[config.mk]
export PLATFORM = asap7
export DESIGN_NAME = ml_ahb_slave_arb
export DESIGN_NICKNAME = d
export VERILOG_FILES = /design/src/rtl/ml_ahb_slave_arb.sv
export SDC_FILE = /design/constraint.sdc
export NUM_CORES = 1
export LEC_CHECK = 0
export BUFFER_PORTS_ARGS = -buffer_cell BUFx2_ASAP7_75t_R
export CAP_MARGIN = 20
export CORE_MARGIN = 2.5
export CORE_UTILIZATION = 35
export CORNER = WC
export CTS_CLUSTER_DIAMETER = 30
export DETAILED_ROUTE_END_ITERATION = 6
export SYNTH_ARGS = -nofsm -noshare
export SYNTH_HDL_FRONTEND = slang
export SYNTH_SLANG_ARGS = --single-unit
[constraint.sdc]
# times in ps, capacitances in fF
create_clock -name i_hclk -period 400 [get_ports i_hclk]
set_input_delay 80 -clock i_hclk [delete_from_list [all_inputs] [get_ports i_hclk]]
set_output_delay 80 -clock i_hclk [all_outputs]
set_load 5 [all_outputs]
[src/rtl/ml_ahb_slave_arb.sv]
// ml_ahb_slave_arb: per-slave-port arbiter of the AHB multilayer matrix.
// Shares one slave port between NUM_MST master layers with a registered one-hot
// grant that only moves on completed transfers (i_hready_in=1). Round-robin
// scheduling, locked-transfer support and data-phase owner tracking.
// Optional feature macro: ML_AHB_ARB_BURST_HOLD_EN lets the current owner keep
// the port for up to HOLD_MAX consecutive transfers under contention.
module ml_ahb_slave_arb #(
   parameter int NUM_MST  = 4,
   parameter int IDX_W    = 2,
   parameter int HOLD_MAX = 4
) (
   input  logic               i_hclk,
   input  logic               i_resetn,
   input  logic [NUM_MST-1:0] i_req,
   input  logic [NUM_MST-1:0] i_lock,
   input  logic               i_hready_in,
   output logic [NUM_MST-1:0] o_grant,
   output logic [IDX_W-1:0]   o_grant_idx,
   output logic [NUM_MST-1:0] o_data_owner,
   output logic               o_busy
);

   typedef enum logic [1:0] {
      ST_PARK   = 2'd0,
      ST_ACTIVE = 2'd1,
      ST_LOCKED = 2'd2
   } state_t;

   state_t             r_state;
   logic [NUM_MST-1:0] r_grant;
   logic [IDX_W-1:0]   r_grant_idx;
   logic [NUM_MST-1:0] r_data_owner;

   logic               w_other_found;
   logic [IDX_W-1:0]   w_other_idx;
   logic [IDX_W:0]     w_sum;
   logic               w_own_req;
   logic               w_own_lock;
   logic               w_may_rotate;
   logic               w_move;
   state_t             w_next_state;

   assign w_own_req  = i_req[r_grant_idx];
   assign w_own_lock = w_own_req & i_lock[r_grant_idx];

`ifdef ML_AHB_ARB_BURST_HOLD_EN
   localparam int HOLD_W = ($clog2(HOLD_MAX) < 2) ? 2 : $clog2(HOLD_MAX);
   localparam logic [HOLD_W-1:0] HOLD_LAST = HOLD_W'(HOLD_MAX - 1);

   logic [HOLD_W-1:0] r_hold_cnt;

   // The owner may only be displaced once it stops requesting or has used its hold quota.
   assign w_may_rotate = ~w_own_req | (r_hold_cnt >= HOLD_LAST);

   // Count consecutive completed owner transfers; cleared whenever the grant moves or the port parks.
   always_ff @(posedge i_hclk or negedge i_resetn) begin
      if (!i_resetn) begin
         r_hold_cnt <= '0;
      end else if (i_hready_in) begin
         if (w_move || (w_next_state == ST_PARK)) begin
            r_hold_cnt <= '0;
         end else if (w_own_req && (r_hold_cnt != HOLD_LAST)) begin
            r_hold_cnt <= r_hold_cnt + 1'b1;
         end
      end
   end
`else
   assign w_may_rotate = 1'b1;
`endif

   // Round-robin search of the other layers, starting at owner+1 and wrapping; owner excluded.
   always_comb begin
      w_other_found = 1'b0;
      w_other_idx   = r_grant_idx;
      w_sum         = '0;
      for (int i = 1; i < NUM_MST; i++) begin
         w_sum = {1'b0, r_grant_idx} + (IDX_W+1)'(i);
         if (w_sum >= (IDX_W+1)'(NUM_MST)) begin
            w_sum = w_sum - (IDX_W+1)'(NUM_MST);
         end
         if (!w_other_found && i_req[w_sum[IDX_W-1:0]]) begin
            w_other_found = 1'b1;
            w_other_idx   = w_sum[IDX_W-1:0];
         end
      end
   end

   // Arbitration decision for the next completed cycle: whether the grant moves and where the FSM goes.
   always_comb begin
      w_move       = 1'b0;
      w_next_state = r_state;
      case (r_state)
         ST_PARK: begin
            if (w_other_found) begin
               w_move       = 1'b1;
               w_next_state = ST_ACTIVE;
            end else if (w_own_req) begin
               w_next_state = ST_ACTIVE;
            end
         end
         ST_ACTIVE: begin
            if (w_own_lock) begin
               w_next_state = ST_LOCKED;
            end else if (w_other_found && w_may_rotate) begin
               w_move = 1'b1;
            end else if (!w_own_req) begin
               w_next_state = ST_PARK;
            end
         end
         ST_LOCKED: begin
            if (!w_own_lock) begin
               w_next_state = ST_ACTIVE;
               w_move       = w_other_found & w_may_rotate;
            end
         end
         default: begin
            w_next_state = ST_PARK;
         end
      endcase
   end

   // Arbiter FSM with registered one-hot grant and its index; everything frozen during wait states.
   always_ff @(posedge i_hclk or negedge i_resetn) begin
      if (!i_resetn) begin
         r_state     <= ST_PARK;
         r_grant     <= NUM_MST'(1);
         r_grant_idx <= '0;
      end else if (i_hready_in) begin
         r_state <= w_next_state;
         if (w_move) begin
            r_grant     <= NUM_MST'(1) << w_other_idx;
            r_grant_idx <= w_other_idx;
         end
      end
   end

   // The layer whose address phase just completed owns the following data phase.
   always_ff @(posedge i_hclk or negedge i_resetn) begin
      if (!i_resetn) begin
         r_data_owner <= '0;
      end else if (i_hready_in) begin
         r_data_owner <= r_grant & i_req;
      end
   end

   assign o_grant      = r_grant;
   assign o_grant_idx  = r_grant_idx;
   assign o_data_owner = r_data_owner;
   assign o_busy       = |r_data_owner;

endmodule

### Word level (Yosys, flattened, before mapping)

Cells that the tools add are included.

* register bits: 12
* input port bits: 11
* output and inout bits: 11
* word-level logic and storage cells: 64

* add/sub/neg operators: 6
* order comparisons: 7
* equality and inequality tests: 6
* shifts and indexed selects: 1
* muxes and demuxes: 30
* bitwise operators: 2
* reduce and logical (&&, ||, !) cells: 8

Operators by type and width (count)
* 2-to-1 mux 2 bit: 12
* < comparator 2 x 3 -> 1 bit (second input constant): 4
* 2-to-1 mux 1 bit: 11
* binary-select mux 1 bit (select 2 bit): 5
* >= comparator 3 bit (second input constant): 3
* inequality test 3 bit (second input constant): 3
* adder 2 x 2 -> 3 bit (second input constant): 2
* one-hot mux 2 bit (3 select lines): 1
* subtractor 2 x 1 -> 2 bit (second input constant): 3
* AND reduction 5 bit: 1
* AND 4 bit: 1
* OR reduction 4 bit: 1
* left shift 1 x 2 -> 4 bit (first input constant): 1
* adder 2 x 1 -> 3 bit (second input constant): 1
* one-hot mux 1 bit (3 select lines): 1
* == test 2 x 1 -> 1 bit (second input constant): 1
* == test 2 bit (second input constant): 1
* logical AND 1 bit: 2
* logical NOT 1 bit: 2
* logical NOT 2 bit: 1
* inequality test 2 bit (second input constant): 1
* AND reduction 2 bit: 1
* AND 1 bit: 1

### Longest topological paths before layout

* word-level depth: 16
* mapped depth: 8
* depth with buffers taken out: 6

### Least setup slack after synthesis

OpenSTA, ideal clock, no wires.

* path type: register -> register
* start point: register r_grant_idx[1], in the netlist o_grant_idx[1]
* end point: register r_grant_idx[0], in the netlist o_grant_idx[0]
* arrival time: 412.5 ps
* data required time: 363.0 ps
* slack: -49.5 ps
* stages on the path, launching flop included: 8
* buffers on the path: 1
* period minus slack after synthesis: 449.5 ps
* path through: DFFASRHQNx1 > INVx2 > OR5x1 > OA21x2 > AND4x2 > BUFx12f > AND4x2 > XNOR2x1

* longest elaborated chain between the ends: 16

Ends and longest elaborated chain
* start, declared: RTL line 31 `logic [IDX_W-1:0] r_grant_idx;`
* start signal, assigned: RTL line 132 `r_grant_idx <= w_other_idx;`
* adder 2 x 1 -> 3 bit: RTL line 77 `w_sum = {1'b0, r_grant_idx} + (IDX_W+1)'(i);`
* >= comparator 3 bit or subtractor 2 x 1 -> 2 bit (tied branches): RTL line 78, 79
* 2-to-1 mux 2 bit: RTL line 78 `if (w_sum >= (IDX_W+1)'(NUM_MST)) begin`
* binary-select mux 1 bit (select 2 bit): RTL line 81 `if (!w_other_found && i_req[w_sum[IDX_W-1:0]]) begin`
* 2-to-1 mux 1 bit (implied by the code): RTL line 81
* 2-to-1 mux 1 bit: RTL line 81
* logical NOT 1 bit: RTL line 81
* logical AND 1 bit: RTL line 81
* 2-to-1 mux 1 bit: RTL line 81
* logical NOT 1 bit: RTL line 81
* logical AND 1 bit: RTL line 81
* 2-to-1 mux 1 bit: RTL line 81
* 2-to-1 mux 1 bit: RTL line 94, 104
* 2-to-1 mux 1 bit: RTL line 102 `if (w_own_lock) begin`
* one-hot mux 1 bit (3 select lines): RTL line 92 `case (r_state)`
* AND reduction 2 bit (no line)

Several ways; a longest one is shown, not always the timed one. The select of a mux whose other input is x is not followed.
A chain may end at the register's enable or synchronous reset.

### Final worst setup path

Ends and elaborated chain as after synthesis.

==> results.cfg <==
[pwr]
p_total_w = 0.000206
p_leak_nw = 175
switching_power_w = 0.0000935
power_density_mw_per_mm2 = 11700
ir_worst_vdd_mv = 3.01
p_int_w = 0.000113
p_comb_share_pct = 69.6
clkPwrFrac_pct = 7.1
seqPwrFrac_pct = 23.3
swShare_pct = 45.3

[global_routing]
grt_pass1_vias = 1048
track_usage_pct = 3.11
overflow = 0
grt_max_degree = 13
grt_pass1_wl_um = 492

[synth]
yosysTopAreaCell = DFFASRHQNx1
synth_top_area_share_pct = 34.6
syn_inst = 105
synth_comb_area_leader = simple AND/OR/NAND/NOR gates
syn_area_sq_um = 13.2
synthSimpleGateAreaFrac_pct = 26.4
synth_fa_ha_area_share_pct = 0
syn_avg_cell_area_sq_um = 0.125
synth.area.top_cells = DFFASRHQNx1 35%, AO21x1 7.3%, OR3x1 7.3%, INVx1 5.6%, OA21x2 5.4%
synth-compound-area-share_pct = 24.0
ys_warn_count = 1
seq_area_frac_synth_pct = 34.6
ys_ff_latch = 12
synth_xor_area_share_pct = 1.33
synth_cell_type_count = 29

[placement]
port_buffers = 21
dp_cells = 187
dp_hpwl_um = 264
globalplace.congestion = 0.485

[worst_setup_path]
slowest_stage = DFFASRHQNx1
crit_path_frequent_cell = AND4x2
max_stage_delay_ps = 115
cp-end-kind = register
critPathBufInv = 2
path_cells = BUFx6f, INVx5, OR5x1, OA21x2, AND4x2, AND4x2, XNOR2x1
arrival_ps = 448
worst_setup_path_start_kind = register
criticalPathCategory = register to register
cp-startpoint = o_grant_idx[1]
path_delay_family = simple AND/OR/NAND/NOR gates
timing.rr.start = o_grant_idx[1]
cp_max_fo = 6
cp.required_ps = 435

[sta]
fin_crit_ps = 413
worst_pin_slew_ps = 89.0
setup_tns_ps = -47.1
setup_viol_count_final = 7
skew_ps = 3.96
rsz0062_at_grt = yes
fin_ws_ps = -13.1
max_slew_margin_pct = 72.2
hold_viol_final = 0
final_max_slew_viol_count = 0
post-route-period-util_pct = 103
fmax_mhz = 2420
holdWs_ps = 21.2

[status]
violations = setup timing
outcome = finished, violations left

[finish]
diodes = 0
drive_gt1_share_pct = 42.9
fin_util_pct = 51.4
final_nets = 167
instances_no_fill = 196
area_growth_pct = 34.0
num-fill-cells = 205

[route]
routedWlPerCell_um = 1.63
m2Wirelength_um = 109
routed_wl_um = 319
viasPerCell = 5.68
route.m3.wl_um = 144
drt_iter0_markers = 27
route.vias.total = 1113
ant_nets = 0
first_pass_iters = 4
drc = 0
m4WireLength_um = 54

[clock_tree]
clockBufferDepth = 2
cts_tree = done
clock-root-buffer = BUFx2
cts.sinks = 12
cts_buffers = 3
htreeDepth = 1
clk_latency_ps = 60
clkTransAtPathRegs_ps = 33

[job]
drv_cap = 0

[worst_hold_path]
hold_path.class = input pin to asynchronous set/reset pin

[die]
die_x_um = 11.1
dieArea_sq_um = 124
die_h_um = 11.1
core_sq_um = 34.3
start_util_pct = 38.4
rows = 21
pin_count = 22
==> synth_stat cells <==
cell type,count
INVx3,1
INVx1,17
OA211x2,1
AO21x1,11
NAND2x1,5
OAI22x1,4
INVx2,1
OA222x2,1
OR3x1,11
AO32x1,2
BUFx2,1
BUFx6f,3
OR5x1,1
NOR2x1,1
AND2x2,6
AND3x1,6
AOI22x1,1
AOI21x1,2
DFFASRHQNx1,12
AND4x1,1
XNOR2x1,1
TIEHIx1,1
OR4x1,1
OA21x2,7
AND4x2,2
NAND2x2,2
BUFx12f,1
OR2x2,1
BUFx4f,1
==> power groups by stage <==
stage	combinational, W	sequential, W	clock (W)
2_1_floorplan	0.000109	0.0000480	0
6_report	0.000143	0.0000481	0.0000146
3_5_place_dp	0.000131	0.0000513	0
3_3_place_gp	0.000130	0.0000507	0
4_1_cts	0.000135	0.0000505	0.0000152
5_1_grt	0.000150	0.0000491	0.0000160
==> path summary, 6_finish.rpt <==
check,to,slack (ps),depth (start not counted)
worst max-delay path,o_grant_idx[0],-13,7
worst min-delay path,o_grant_idx[1],21,1
worst max register to register,o_grant_idx[0],-13,7
worst min register to register,o_grant[0],84,1
max in group asynchronous,o_grant[0],325,1
min in group i_hclk,o_data_owner[3],80,3
==> worst register-to-register path: stages (launching register included) <==
cell	delay, ps
DFFASRHQNx1	115
BUFx6f	46
INVx5	16
OR5x1	31
OA21x2	32
AND4x2	60
AND4x2	56
XNOR2x1	33
==> metal layers <==
metal | vias to the layer above | GRT usage (%)
M1 | 443 | -
M6 | 0 | 0
M3 | 79 | 5.44
M7 | - | 0
M5 | 2 | 1.42
M2 | 581 | 6.33
M4 | 8 | 2.14
==> per-stage QoR <==
stage                     cell area, sq um  setup WS [ps]
after floorplan                       13.8          -42.2
after global placement                16.8          -13.0
after detailed placement              16.8          -18.0
after CTS                             17.2          -14.2
after global routing                  17.6          -23.0
final                                 17.6          -13.1
==> logic make-up after synthesis <==
logic type | count (synthesis)
AO/OA/AOI/OAI | 29
other | 1
XOR/XNOR | 1
buffers and inverters | 25
AND/OR/NAND/NOR | 37
flip-flops | 12
==> sequential cells by signal, indices dropped and copies added, names as in the netlist <==
name,cells
o_grant_idx,2
o_data_owner,4
o_grant,4
r_state,2
==> cell usage in the layout, fill, tap and decap left out, types with 2 or more instances in the layout <==
cell / netlist / final
AND2x4: 0 / 2
AND4x2: 2 / 2
AO21x1: 11 / 11
AOI21x1: 2 / 2
AND3x1: 6 / 6
NAND2x2: 2 / 2
AO32x1: 2 / 2
NAND2x1: 5 / 5
OAI22x1: 4 / 4
BUFx6f: 3 / 3
OA21x2: 7 / 7
BUFx2: 1 / 36
INVx1: 17 / 17
TIEHIx1: 1 / 12
BUFx3: 0 / 5
DFFASRHQNx1: 12 / 12
OR3x1: 11 / 11
AND2x2: 6 / 4
==> timing repair <==
item,CTS,global route
hold buffers,0,0
setup buffers,2,4
pin swaps,8,13
setup endpoints to repair,9,10
gates resized for setup,4,4
==> cell type report <==
type                            instances  area, sq um  share of cell area [%]
Clock buffer                            3        0.219                    1.24
Inverter                               19        0.919                    5.21
Multi-Input combinational cell         67         6.93                    39.3
Sequential cell                        12         4.55                    25.8
Tap cell                               42         1.22                    6.94
Tie cell                               12        0.525                    2.98
Timing Repair Buffer                   41         3.28                    18.6
Power figures use the tool's default switching activity.
